==> config.mk <==
export PLATFORM = asap7
export DESIGN_NAME = seg7_ctrl
export DESIGN_NICKNAME = d
export VERILOG_FILES = /design/src/rtl/seg7_ctrl.sv
export SDC_FILE = /design/constraint.sdc
export NUM_CORES = 1
export LEC_CHECK = 0
export CORE_ASPECT_RATIO = 0.8
export CORE_UTILIZATION = 50
export CORNER = BC
export CTS_BUF_LIST = BUFx4_ASAP7_75t_R
export DETAILED_ROUTE_END_ITERATION = 10
export DONT_BUFFER_PORTS = 1
export PLACE_DENSITY = 0.8
export SLEW_MARGIN = 20
export SYNTH_ARGS = -nofsm -noshare
export SYNTH_HDL_FRONTEND = slang
export SYNTH_SLANG_ARGS = --single-unit
==> constraint.sdc <==
# times in ps, capacitances in fF
create_clock -name clk -period 460 [get_ports clk]
set_clock_uncertainty 10 [all_clocks]
set_input_delay 23 -clock clk [delete_from_list [all_inputs] [get_ports clk]]
set_output_delay 23 -clock clk [all_outputs]
set_load 1 [all_outputs]
==> src/rtl/seg7_ctrl.sv <==
// seg7_ctrl: register-mapped 8-digit seven-segment pattern generator with debug override and blink
module seg7_ctrl #(
   parameter int BLINK_DIV = 50_000_000
) (
   input  logic        clk,
   input  logic        rst_n,
   input  logic        bus_req,
   input  logic        bus_we,
   input  logic [2:0]  bus_addr,
   input  logic [31:0] bus_wdata,
   output logic [31:0] bus_rdata,
   output logic        bus_ack,
   input  logic        dbg_en,
   input  logic [31:0] dbg_value,
   output logic [63:0] numbers
);
   localparam int CW = (BLINK_DIV > 2) ? $clog2(BLINK_DIV) : 1;
   typedef enum logic {IDLE, ACK} state_t;
   state_t state, state_nxt;
   logic [31:0] value, raw_lo, raw_hi, ctrl, rd_mux;
   logic [CW-1:0] blink_cnt;
   logic blink_phase, wr, rd;
   logic [63:0] raw, numbers_nxt;

   function automatic logic [6:0] hex7(input logic [3:0] n);
      case (n)
         4'h0: hex7 = 7'h3F;
         4'h1: hex7 = 7'h06;
         4'h2: hex7 = 7'h5B;
         4'h3: hex7 = 7'h4F;
         4'h4: hex7 = 7'h66;
         4'h5: hex7 = 7'h6D;
         4'h6: hex7 = 7'h7D;
         4'h7: hex7 = 7'h07;
         4'h8: hex7 = 7'h7F;
         4'h9: hex7 = 7'h6F;
         4'hA: hex7 = 7'h77;
         4'hB: hex7 = 7'h7C;
         4'hC: hex7 = 7'h39;
         4'hD: hex7 = 7'h5E;
         4'hE: hex7 = 7'h79;
         default: hex7 = 7'h71;
      endcase
   endfunction

   always_comb begin
      state_nxt = IDLE;
      wr = 1'b0;
      rd = 1'b0;
      if (state == IDLE && bus_req) begin
         state_nxt = ACK;
         wr = bus_we;
         rd = !bus_we;
      end
   end

   always_comb begin
      rd_mux = 32'h0;
      case (bus_addr)
         3'd0: rd_mux = value;
         3'd1: rd_mux = raw_lo;
         3'd2: rd_mux = raw_hi;
         3'd3: rd_mux = ctrl;
         3'd4: rd_mux = {30'b0, blink_phase, dbg_en};
         default: rd_mux = 32'h0;
      endcase
   end

   assign raw = {raw_hi, raw_lo};
   assign bus_ack = (state == ACK);

   // Debug override wins, then blank, then blink-off phase, then raw, then hex with dp.
   for (genvar i = 0; i < 8; i++) begin : g_digit
      assign numbers_nxt[8*i +: 8] =
         dbg_en                          ? {1'b0, hex7(dbg_value[4*i +: 4])} :
         ctrl[16+i]                      ? 8'h00 :
         (ctrl[24+i] && blink_phase)     ? 8'h00 :
         ctrl[i]                         ? raw[8*i +: 8] :
                                           {ctrl[8+i], hex7(value[4*i +: 4])};
   end

   always_ff @(posedge clk or negedge rst_n) begin
      if (!rst_n) begin
         state       <= IDLE;
         value       <= '0;
         raw_lo      <= '0;
         raw_hi      <= '0;
         ctrl        <= '0;
         bus_rdata   <= '0;
         blink_cnt   <= '0;
         blink_phase <= 1'b0;
         numbers     <= '0;
      end else begin
         state   <= state_nxt;
         numbers <= numbers_nxt;
         if (rd) bus_rdata <= rd_mux;
         if (wr && bus_addr == 3'd0) value  <= bus_wdata;
         if (wr && bus_addr == 3'd1) raw_lo <= bus_wdata;
         if (wr && bus_addr == 3'd2) raw_hi <= bus_wdata;
         if (wr && bus_addr == 3'd3) ctrl   <= bus_wdata;
         if (blink_cnt == CW'(BLINK_DIV - 1)) begin
            blink_cnt   <= '0;
            blink_phase <= !blink_phase;
         end else begin
            blink_cnt <= blink_cnt + CW'(1);
         end
      end
   end
endmodule

**After elaboration in Yosys (flattened, before gate mapping)**

Memory sizes are Yosys's and may differ from the RTL's.
Cells that the tools add are included.

- Reduce and logical (&&, ||, !) cells: 16
- Muxes and demuxes: 37
- Eq/ne operators: 5
- Bitwise operators: 1
- Add/subtract/negate cells: 1

Operators by type and width:

| operator | number |
|---|---|
| $mux 8 | 32 |
| $pmux 32 s5 | 1 |
| $add 26x1->26 const B | 1 |
| $eq 26x26->1 const B | 1 |
| $mux 26 | 1 |
| $logic_and 1x1->1 | 13 |
| $eq 3x2->1 const B | 2 |
| $eq 3x1->1 const B | 1 |
| $eq 3x3->1 const B | 1 |
| $logic_not 3->1 | 1 |
| $mux 1 | 3 |
| $logic_not 1->1 | 2 |
| $not 1->1 | 1 |

- Output and inout port bits: 97
- Bits of input ports: 72
- Register bits: 252
- Word-level logic and storage cells: 85
- Memories: 16
- Memory bits (read-only): 1792

Memory list:

| name | depth | bits a word | read ports | clocked after Yosys merged registers in | wr ports | RTL line | source |
|---|---|---|---|---|---|---|---|
| (name not given) | 16 | 7 | 1 | 0 | 0 | 26 | `case (n)` |
| (name not given) | 16 | 7 | 1 | 0 | 0 | 26 |  |
| (name not given) | 16 | 7 | 1 | 0 | 0 | 26 |  |
| (name not given) | 16 | 7 | 1 | 0 | 0 | 26 |  |
| (name not given) | 16 | 7 | 1 | 0 | 0 | 26 |  |
| (name not given) | 16 | 7 | 1 | 0 | 0 | 26 |  |
| 10 more memories | -- | -- | -- | -- | -- | -- |  |

**Logic depth before layout (Yosys ltp)**

Gate-level depths: netlist of run 1.
An unclocked memory read counts as a cell.

- Word-level depth: 5
- Depth in mapped cells: 8
- Gate-level depth less buffers: 5

**Least setup slack after synthesis of run 1**

Ideal clock, no wire load.

- Path type: flip-flop to flip-flop
- From: register blink_cnt[0]
- To: register blink_cnt[22]
- Stages on the path, launching flop included: 7
- Library setup time: 14.6 ps
- Arrival: 223.1 ps
- Path buffers: 1
- Path slack: 212.4 ps
- Clock period less this slack: 247.6 ps
- Required time: 435.4 ps
- Cells stage by stage: DFFASRHQNx1 > OR5x1 > OR4x1 > BUFx3 > OR5x1 > XOR2x2 > AND2x4

- Word-level cells in the longest chain between the ends: 2
- Elaborated cells on any way between the ends: 3
- Classes of those cells: add/sub: 1; eq/ne: 1; mux: 1

RTL lines:

| what | RTL line | source |
|---|---|---|
| start, declared | 21 | `logic [CW-1:0] blink_cnt;` |
| start signal, assigned | 105 | `blink_cnt <= blink_cnt + CW'(1);` |
| $add 26x1->26 / $eq 26x26->1 (equally long branches) | 105, 101 |  |
| $mux 26 * | 101 | `if (blink_cnt == CW'(BLINK_DIV - 1)) begin` |

Mark *: on every way between the ends. The rest lies on a longest branch, timed or not.
A chain may end at the register's enable or synchronous reset.

**Worst setup path after layout of run 1**

- From: register state (netlist: bus_ack)
- To: register raw_hi[11]

- Word-level cells in the longest chain between the ends: 4

RTL lines:

| what | RTL line | source |
|---|---|---|
| start, declared | 19 | `state_t state, state_nxt;` |
| start signal, assigned | 94 | `state <= state_nxt;` |
| $not 1->1 | 50 | `if (state == IDLE && bus_req) begin` |
| $logic_and 1x1->1 | 50 |  |
| $mux 1 | 50 |  |
| $logic_and 1x1->1 | 99 | `if (wr && bus_addr == 3'd2) raw_hi <= bus_wdata;` |
| end signal, assigned | 99 |  |
| end, declared | 20 | `logic [31:0] value, raw_lo, raw_hi, ctrl, rd_mux;` |

Every way passes these cells.

==> flow_metrics.py, run 1 <==
metrics = {
    "clock_network": {
        "tritoncts_num_sinks": 252,
        "cts.repair_timing.setup_buffer_count": 0,
        "cts_tree": "built",
        "clockRootBuffer": "BUFx4_ASAP7_75t_R",
        "insertion_delay_ps": 74,
        "clk_pin_slew_worst_paths_ps": 15,
        "cts_max_path_buffers": 3,
        "cts.htree.levels": 2,
        "tritoncts.num_buffers": 44,
    },
    "die": {
        "floorplan.rows": 70,
        "floorplan.die.width_um": 25.9,
        "dieArea_sq_um": 545,
        "initial_utilization": 0.506,
        "fp.dieH_um": 21.1,
        "floorplan.core_area_sq_um": 450,
        "io_pins": 169,
    },
    "timing": {
        "timing_worst_slew_pin_value_ps": 205,
        "report.final.slew_viol_count": 0,
        "slew_headroom": 0.358,
        "worst_hold_slack_ps": 4.32,
        "period_minus_slack_ps": 292,
        "report.final.setup_viol": 0,
        "finalHoldViolations": 0,
        "fin_tns_setup_ps": 0,
        "max_freq_mhz": 3430,
        "grt_setup_unrepaired": "no",
        "finalCritPeriodShare": 0.634,
    },
    "setup_path": {
        "timing.rr.start": "bus_ack",
        "cp-start-kind": "flop",
        "crit_path_end_kind": "flop",
        "crit_path_max_incr_delay_ps": 72,
        "critPathArrivalTime_ps": 350,
        "critical_path.n_buffers_inverters": 2,
        "start_to_end_type_of_the_worst_setup_path": "flop to flop",
        "worst_path_max_delay_cell": "AND4x2_ASAP7_75t_R",
        "timing.critical_path.cells": "AND3x1, AND4x2, BUFx6f, NOR2x1, AO21x1, BUFx2",
        "worst-endpoint-required_ps": 518,
        "crit_family": "simple AND/OR/NAND/NOR gates",
        "critical_path.max_fanout": 38,
        "startpoint": "bus_ack",
    },
    "drt": {
        "drt_wl_total_mm": 6.09,
        "drt_first_iter_violations": 669,
        "drc": 0,
        "vias": 19351,
        "dr.pass1.iters": 4,
        "post_drt_wl_per_cell_um": 2.44,
        "route.antenna.remaining_nets": 0,
        "via_per_inst": 7.74,
    },
    "yosys": {
        "synth-seq-cells": 252,
        "synth_cells": 1746,
        "synth_warnings": 1,
        "synth_flop_cell": "DFFASRHQNx1_ASAP7_75t_R",
        "synth-async-reset-ratio": 1.00,
        "synth.yosys.seq_area_share": 0.419,
        "synth.distinct_cells": 33,
        "post_synth_instance_area_sq_um": 228,
        "postSynthAreaPerCell_sq_um": 0.130,
    },
    "run": {
        "max_capacitance_violation_count": 0,
    },
    "grt": {
        "track_usage": 0.130,
        "global_route_wire_length_before_repair_mm": 9.18,
        "grt_overflow": 0,
        "grt_pass1_vias": 16893,
        "grt_max_degree": 236,
    },
    "final_layout": {
        "antenna_diode_count": 0,
        "finish.net_count": 2410,
        "final_layout_size_suffix_gt1_frac": 0.331,
        "area.growth.synth_to_final_pct": 19.2,
    },
    "outcome": {
        "run_status": "finished clean",
    },
    "placed_design": {
        "place_hpwl_mm": 3.95,
        "placement.io_buffers": 0,
        "routabilityCongestion": 0.604,
    },
    "hold_path": {
        "timing.hold.worst.class": "input pin to flop",
        "worstHoldStart": "bus_addr[2]",
    },
    "power_and_ir_drop": {
        "worst_ir_drop_vdd_v": 0.00284,
        "p_leak_uw": 0.136,
        "powerDensity_nw_per_um2": 10500,
    },
}
[worst paths after layout]
path                                  to  slack, ps  cells past startpoint
setup / recovery              raw_hi[11]        168                      6
hold / removal             bus_rdata[28]          4                      4
setup reg to reg              raw_hi[11]        168                      6
hold reg to reg            bus_rdata[13]         29                      1
max in group asynchronous  bus_rdata[23]        248                      8
min in group asynchronous    numbers[12]          5                      6
[Yosys cell counts (12+ instances only)]
| cell | n | area (sq um) |
|---|---|---|
| OR3x1_ASAP7_75t_R | 123 | 10.8 |
| OA21x2_ASAP7_75t_R | 44 | 4.49 |
| AOI21x1_ASAP7_75t_R | 25 | 2.92 |
| INVx1_ASAP7_75t_R | 243 | 10.6 |
| OAI21x1_ASAP7_75t_R | 34 | 3.97 |
| DFFASRHQNx1_ASAP7_75t_R | 252 | 95.5 |
| AND3x1_ASAP7_75t_R | 65 | 5.69 |
| AO221x1_ASAP7_75t_R | 13 | 1.90 |
| MAJx2_ASAP7_75t_R | 16 | 2.10 |
| OR4x1_ASAP7_75t_R | 32 | 3.27 |
| AND4x1_ASAP7_75t_R | 12 | 1.22 |
| AO32x1_ASAP7_75t_R | 21 | 2.45 |
| NAND2x1_ASAP7_75t_R | 108 | 9.45 |
| NOR2x1_ASAP7_75t_R | 148 | 12.9 |
| BUFx2_ASAP7_75t_R | 137 | 9.99 |
| AO21x1_ASAP7_75t_R | 212 | 18.5 |
| OA211x2_ASAP7_75t_R | 110 | 12.8 |
| AOI22x1_ASAP7_75t_R | 25 | 3.65 |
| XNOR2x2_ASAP7_75t_R | 24 | 3.85 |
| AND2x2_ASAP7_75t_R | 54 | 4.72 |
[area by class of cell]
cell class	count	area, sq um
clock buffer	54	5.51
clock inverter	14	0.816
fill	2249	178
inverter	243	10.6
multi-input combinational	1112	112
sequential	252	95.5
tap	140	4.08
tie	252	11.0
timing repair buffer	433	32.4
[flip-flops by register name (all words and copies together), names as in the netlist]
signal	flops
blink_cnt	26
blink_phase	1
bus_ack	1
bus_rdata	32
ctrl	32
numbers	64
raw_hi	32
raw_lo	32
value	32
[cells in the final DEF (no fill, tap or decap), types with 6 or more instances in the layout]
master	n
BUFx2_ASAP7_75t_R	424
DFFASRHQNx1_ASAP7_75t_R	252
TIEHIx1_ASAP7_75t_R	252
INVx1_ASAP7_75t_R	243
AO21x1_ASAP7_75t_R	212
NOR2x1_ASAP7_75t_R	148
OR3x1_ASAP7_75t_R	123
OA211x2_ASAP7_75t_R	110
NAND2x1_ASAP7_75t_R	108
AND3x1_ASAP7_75t_R	65
AND2x2_ASAP7_75t_R	54
BUFx4_ASAP7_75t_R	54
OA21x2_ASAP7_75t_R	44
OAI21x1_ASAP7_75t_R	34
OR4x1_ASAP7_75t_R	32
AOI21x1_ASAP7_75t_R	25
AOI22x1_ASAP7_75t_R	25
XNOR2x2_ASAP7_75t_R	24
AO32x1_ASAP7_75t_R	21
MAJx2_ASAP7_75t_R	16
INVx2_ASAP7_75t_R	14
AO221x1_ASAP7_75t_R	13
XOR2x2_ASAP7_75t_R	11
AND4x1_ASAP7_75t_R	9
OR2x2_ASAP7_75t_R	7
AO33x2_ASAP7_75t_R	6
AOI221x1_ASAP7_75t_R	6
OAI22x1_ASAP7_75t_R	6
[per-layer routing]
| metal | up-vias | wire, um | GRT usage |
|---|---|---|---|
| M1 | 6863 | - | - |
| M2 | 10293 | 1920 | 0.312 |
| M3 | 1953 | 2870 | 0.251 |
| M4 | 240 | 1100 | 0.0514 |
| M5 | 2 | 198 | 0.0289 |
| M6 | 0 | 1 | 0 |
| M7 | - | 0 | 0 |
[metrics by stage]
stage                     setup slack [ps]  total power (uW)  instance area [sq um]  utilization  std cells
after floorplan                        212              1970                    239            -       1997
after detailed placement               184              2040                    234        0.519       2005
after global placement                 188              2020                    234        0.519       2005
after CTS                              184              2830                    270        0.600       2488
final                                  168              2860                    272        0.603       2500
after global routing                   165              2940                    272        0.603       2500
[report_power, final]
part | switching [uW] | internal [uW] | total (uW)
Combinational | 484 | 575 | 1060
Clock | 314 | 286 | 600
Sequential | 255 | 941 | 1200
Total | 1050 | 1800 | 2860
[timing repair]
action,4_1_cts,5_1_grt
setup endpoints to repair,0,0
hold endpoints to repair,469,70
hold buffers,415,10
[kinds of logic (layout without fill, tap and decap cells)]
family | Yosys count | after routing | synth area share
compound gates | 505 | 505 | 0.238
xor+xnor | 35 | 35 | 0.0246
other cells | 1 | 252 | 0.000192
fa+ha+maj | 16 | 16 | 0.00922
flops | 252 | 252 | 0.419
buf+inv | 381 | 744 | 0.0909
simple gates | 556 | 556 | 0.218
[tightest hold or removal path, cell delays in order]
cell and delay, ps:
BUFx2_ASAP7_75t_R 13, BUFx2_ASAP7_75t_R 30, AO21x1_ASAP7_75t_R 20, AOI22x1_ASAP7_75t_R 8
Note: power is estimated with default switching activity, not from simulation.
==> inputs of run 2 (changes only) <==
--- a/config.mk
+++ b/config.mk
@@ -11,7 +11,7 @@
 export CTS_BUF_LIST = BUFx4_ASAP7_75t_R
 export DETAILED_ROUTE_END_ITERATION = 10
 export DONT_BUFFER_PORTS = 1
-export PLACE_DENSITY = 0.8
+export PLACE_DENSITY = 0.82
 export SLEW_MARGIN = 20
 export SYNTH_ARGS = -nofsm -noshare
 export SYNTH_HDL_FRONTEND = slang
==> constraint.sdc (replaced) <==
# times in ps, capacitances in fF
create_clock -name clk -period 260 [get_ports clk]
set_clock_uncertainty 10 [all_clocks]
set_input_delay 13 -clock clk [delete_from_list [all_inputs] [get_ports clk]]
set_output_delay 13 -clock clk [all_outputs]
set_load 1 [all_outputs]
==> flow_metrics.py, run 2 (synthesis gave the netlist of run 1 again) <==
metrics = {
    "power_and_ir_drop": {
        "internal_power_uw": 3220,
        "powerDensity_nw_per_um2": 18200,
        "seq_power_share": 0.411,
        "p_leak_uw": 0.142,
        "p_sw_uw": 1850,
        "power.combinational.fraction": 0.381,
        "worst_ir_drop_vdd_v": 0.00481,
        "sw_frac_of_total": 0.365,
        "clock_power_share": 0.208,
        "report.power.total_uw": 5070,
    },
    "hold_path": {
        "worstHoldPathCells": 5,
        "timing.hold.worst.class": "input pin to flop",
    },
    "drt": {
        "drt_first_iter_violations": 698,
        "post_drt_wl_per_cell_um": 2.35,
        "route.antenna.remaining_nets": 0,
        "via_per_inst": 7.65,
        "dr.pass1.iters": 4,
        "drt_wl_total_mm": 6.07,
        "drc": 0,
        "vias": 19736,
    },
    "placed_design": {
        "routabilityCongestion": 0.586,
        "placement.io_buffers": 0,
        "placed_cell_area_sq_um": 236,
        "place_hpwl_mm": 3.93,
        "place_inst": 2032,
    },
    "grt": {
        "global_route_wire_length_before_repair_mm": 9.15,
        "grt_pass1_vias": 17163,
        "track_usage": 0.128,
        "grt_overflow": 0,
        "grt_max_degree": 185,
    },
    "setup_path": {
        "start_to_end_type_of_the_worst_setup_path": "flop to flop",
        "critical_path.max_fanout": 10,
        "crit_path_end_kind": "flop",
        "crit_path_max_incr_delay_ps": 49,
        "timing.reg2reg.worst_path_depth": 5,
        "critPathArrivalTime_ps": 296,
        "worst-endpoint-required_ps": 307,
        "worst_path_max_delay_cell": "DFFASRHQNx1_ASAP7_75t_R",
        "cp-start-kind": "flop",
        "timing.critical_path.cells": "OR5x1, OR4x1, OR5x1, XOR2x2, AND2x4",
        "crit_top_cell": "OR5x1_ASAP7_75t_R",
    },
    "clock_network": {
        "cts_tree": "built",
        "clk_pin_slew_worst_paths_ps": 13,
        "clockRootBuffer": "BUFx4_ASAP7_75t_R",
        "cts_max_path_buffers": 3,
        "cts.hold.buffers_added": 421,
        "tritoncts.num_buffers": 44,
        "cts.htree.levels": 2,
        "insertion_delay_ps": 73,
        "cts.repair_timing.setup_buffer_count": 0,
        "tritoncts_num_sinks": 252,
    },
    "final_layout": {
        "post_layout_nonfiller_instances": 2580,
        "layout.cells.most_common_list": "BUFx2_ASAP7_75t_R, DFFASRHQNx1_ASAP7_75t_R, TIEHIx1_ASAP7_75t_R, INVx1_ASAP7_75t_R, AO21x1_ASAP7_75t_R",
        "most_frequent_standard_cell_in_the_layout_excluding_fill_and_tap_cells": "BUFx2_ASAP7_75t_R",
        "registers.top_by_ff_count": "numbers",
        "largest_register_ff_count": 64,
        "antenna_diode_count": 0,
        "finish.net_count": 2493,
        "num-fill-cells": 2113,
        "final_layout_size_suffix_gt1_frac": 0.352,
        "area.growth.synth_to_final_pct": 22.5,
        "design_area_sq_um": 279,
    },
    "die": {
        "initial_utilization": 0.506,
        "floorplan.core_area_sq_um": 450,
        "dieArea_sq_um": 545,
        "io_pins": 169,
        "floorplan.rows": 70,
        "fp.dieH_um": 21.1,
        "floorplan.die.width_um": 25.9,
    },
    "timing": {
        "report.final.slew_viol_count": 0,
        "fin_tns_setup_ps": 0,
        "grt_setup_unrepaired": "no",
        "period_minus_slack_ps": 248,
        "timing_worst_slew_pin_value_ps": 179,
        "report.final.setup_viol": 0,
        "finalHoldViolations": 0,
        "slew_headroom": 0.442,
        "finalCritPeriodShare": 0.955,
        "worst_hold_slack_ps": 3.18,
        "max_freq_mhz": 4030,
    },
    "run": {
        "max_capacitance_violation_count": 0,
    },
    "outcome": {
        "run_status": "finished clean",
    },
}
run 2: worst paths after layout:
| check | from | to | slack (ps) |
|---|---|---|---|
| max in group asynchronous | rst_n | blink_cnt[6] | 106 |
| max | blink_cnt[2] | blink_cnt[22] | 12 |
| max reg2reg | blink_cnt[2] | blink_cnt[22] | 12 |
| min | dbg_value[28] | numbers[58] | 3 |
| min in group asynchronous | rst_n | value[12] | 7 |
| min reg2reg | bus_rdata[4] | bus_rdata[4] | 29 |
run 2: final cells by class:
class / count / area (sq um) / share of cell area
inverters: 243 / 10.6 / 0.0381
clock inverters: 9 / 0.525 / 0.00188
well taps: 140 / 4.08 / 0.0146
flip-flops and latches: 252 / 95.5 / 0.342
multi-input cells: 1112 / 112 / 0.400
tie cells: 252 / 11.0 / 0.0395
clock buffers: 56 / 5.72 / 0.0205
repair buffers: 516 / 39.9 / 0.143
run 2: critical path, delay by kind of cell, from the launching register on:
kind	cells	cell delay, ps
flip-flops	1	49
AND/OR/NAND/NOR	4	145
XOR/XNOR	1	29
run 2: metrics by stage:
stage,setup slack [ps],utilization
after CTS,3.03,0.607
after global placement,17.9,0.524
after global routing,8.34,0.620
final,11.7,0.620
after detailed placement,16.1,0.524
after floorplan,12.4,-
run 2: power by group through the flow:
stage	sequential (uW)	clock (uW)	combinational (uW)
3_3_place_gp	2090	0	1490
4_1_cts	2080	1060	1860
6_report	2080	1060	1930
5_1_grt	2100	1110	2010
2_1_floorplan	1900	0	1590
3_5_place_dp	2100	0	1510
run 2: layer usage:
metal,global-route usage,vias up,routed length (um)
M3,0.254,2100,2910
M7,0,-,0
M5,0.0254,10,188
M1,-,7026,-
M2,0.309,10369,1870
M4,0.0406,231,1080
M6,0.00468,0,23
==> inputs of run 3 (changes only) <==
--- a/config.mk
+++ b/config.mk
@@ -11,6 +11,7 @@
 export CTS_BUF_LIST = BUFx4_ASAP7_75t_R
 export DETAILED_ROUTE_END_ITERATION = 10
 export DONT_BUFFER_PORTS = 1
+export HOLD_SLACK_MARGIN = 5.0
 export PLACE_DENSITY = 0.82
 export SLEW_MARGIN = 20
 export SYNTH_ARGS = -nofsm -noshare
==> flow_metrics.py, run 3 (synthesis gave the netlist of run 1 again) <==
metrics = {
    "setup_path": {
        "crit_path_end_kind": "flop",
        "critical_path.max_fanout": 43,
        "start_to_end_type_of_the_worst_setup_path": "flop to flop",
        "cp-start-kind": "flop",
        "worst-endpoint-required_ps": 317,
        "startpoint": "bus_ack",
        "critPathArrivalTime_ps": 320,
        "timing.rr.start": "bus_ack",
    },
    "power_and_ir_drop": {
        "powerDensity_nw_per_um2": 18100,
        "report.power.total_uw": 5090,
        "worst_ir_drop_vdd_v": 0.00505,
        "p_leak_uw": 0.143,
    },
    "timing": {
        "slew_headroom": 0.425,
        "report.final.slew_viol_count": 0,
        "setup_slack_ps": -3.03,
        "timing_worst_slew_pin_value_ps": 184,
        "period_minus_slack_ps": 263,
        "worst_hold_slack_ps": 5.55,
        "max_freq_mhz": 3800,
        "report.final.setup_viol": 1,
        "fin_tns_setup_ps": -3.03,
        "finalHoldViolations": 0,
        "finalCritPeriodShare": 1.01,
    },
    "clock_network": {
        "clk_pin_slew_worst_paths_ps": 14,
        "cts.repair_timing.setup_buffer_count": 0,
        "tritoncts_num_sinks": 252,
        "cts.htree.levels": 2,
        "tritoncts.num_buffers": 44,
        "insertion_delay_ps": 74,
        "clockRootBuffer": "BUFx4_ASAP7_75t_R",
        "cts_tree": "built",
        "cts_max_path_buffers": 3,
    },
    "die": {
        "io_pins": 169,
        "fp.dieH_um": 21.1,
        "floorplan.die.width_um": 25.9,
        "floorplan.rows": 70,
        "dieArea_sq_um": 545,
        "floorplan.core_area_sq_um": 450,
        "initial_utilization": 0.506,
    },
    "grt": {
        "grt_busiest_layer": "M2",
        "grt_pass1_vias": 17136,
        "globalRoutem3Util": 0.255,
        "grt_overflow": 0,
        "global_route_wire_length_before_repair_mm": 9.15,
        "groute.layer.m2.usage": 0.312,
        "grt_max_degree": 175,
        "track_usage": 0.129,
        "m4_usage": 0.0374,
    },
    "final_layout": {
        "most_frequent_standard_cell_in_the_layout_excluding_fill_and_tap_cells": "BUFx2_ASAP7_75t_R",
        "finish.net_count": 2519,
        "post_layout_nonfiller_instances": 2606,
        "registers.top_by_ff_count": "numbers",
        "design_area_sq_um": 281,
        "layout.cells.most_common_list": "BUFx2_ASAP7_75t_R, DFFASRHQNx1_ASAP7_75t_R, TIEHIx1_ASAP7_75t_R, INVx1_ASAP7_75t_R, AO21x1_ASAP7_75t_R",
        "largest_register_ff_count": 64,
        "final_layout_size_suffix_gt1_frac": 0.359,
        "antenna_diode_count": 0,
        "num-fill-cells": 2111,
        "area.growth.synth_to_final_pct": 23.2,
    },
    "hold_path": {
        "worstHoldStart": "dbg_value[15]",
        "timing.hold.worst.class": "input pin to flop",
    },
    "drt": {
        "drt_wl_total_mm": 6.16,
        "post_drt_wl_per_cell_um": 2.37,
        "drt_first_iter_violations": 733,
        "vias": 20027,
        "route.antenna.remaining_nets": 0,
        "dr.pass1.iters": 5,
        "via_per_inst": 7.68,
        "drc": 0,
    },
    "run": {
        "max_capacitance_violation_count": 0,
    },
    "placed_design": {
        "place_inst": 2032,
        "routabilityCongestion": 0.586,
        "placed_cell_area_sq_um": 236,
        "place_hpwl_mm": 3.93,
        "placement.io_buffers": 0,
    },
    "outcome": {
        "run_status": "finished with violations",
        "violations": "setup timing",
    },
}
## run 3: repair_timing
item / in CTS / in global routing
hold buffers: 420 / 86
hold endpoints to repair: 469 / 132
setup endpoints to repair: 0 / 2
## run 3: path summary, 6_finish.rpt
kind / to / slack (ps) / depth (start not counted)
setup reg to reg: raw_lo[25] / -3 / 9
hold reg to reg: bus_rdata[4] / 29 / 1
hold / removal: numbers[30] / 6 / 6
setup / recovery: raw_lo[25] / -3 / 9
min in group asynchronous: bus_rdata[14] / 10 / 8
max in group asynchronous: blink_cnt[3] / 64 / 10
## run 3: per-stage QoR
step                setup slack [ps]   util
floorplan                       12.4      -
global placement                17.9  0.524
detailed placement              16.1  0.524
CTS                             10.1  0.607
global route                   -3.79  0.623
finish                         -3.03  0.623
## run 3: critical path, cell delays in order, from the launching register on
cell and delay, ps:
DFFASRHQNx1_ASAP7_75t_R 46, AND3x1_ASAP7_75t_R 21, BUFx2_ASAP7_75t_R 13, BUFx2_ASAP7_75t_R 16, BUFx3_ASAP7_75t_R 22, AND4x2_ASAP7_75t_R 30
BUFx6f_ASAP7_75t_R 23, NOR2x1_ASAP7_75t_R 16, AO21x1_ASAP7_75t_R 18, BUFx2_ASAP7_75t_R 13
## run 3: area by class of cell
| cell class | instances | area, sq um | area share |
|---|---|---|---|
| multi-input combinational | 1112 | 112 | 0.398 |
| tie | 252 | 11.0 | 0.0393 |
| sequential | 252 | 95.5 | 0.340 |
| clock buffer | 56 | 5.72 | 0.0204 |
| timing repair buffer | 542 | 41.5 | 0.148 |
| clock inverter | 9 | 0.525 | 0.00187 |
| inverter | 243 | 10.6 | 0.0379 |
| tap | 140 | 4.08 | 0.0146 |
## run 3: metal layers
metal | share of wire | vias up | routed length [um]
M5 | 0.031 | 8 | 194
M6 | 0.0032 | 0 | 20
M2 | 0.31 | 10545 | 1890
M7 | 0 | - | 0
M4 | 0.17 | 247 | 1080
M3 | 0.48 | 2149 | 2980
M1 | - | 7078 | -
## run 3: power breakdown
| part | switching (uW) | leakage (uW) | internal [uW] | total (uW) |
|---|---|---|---|---|
| combinational | 901 | 0.109 | 1040 | 1950 |
| clock | 542 | 0.00456 | 518 | 1060 |
| sequential | 419 | 0.0294 | 1670 | 2080 |
| total | 1860 | 0.143 | 3230 | 5090 |
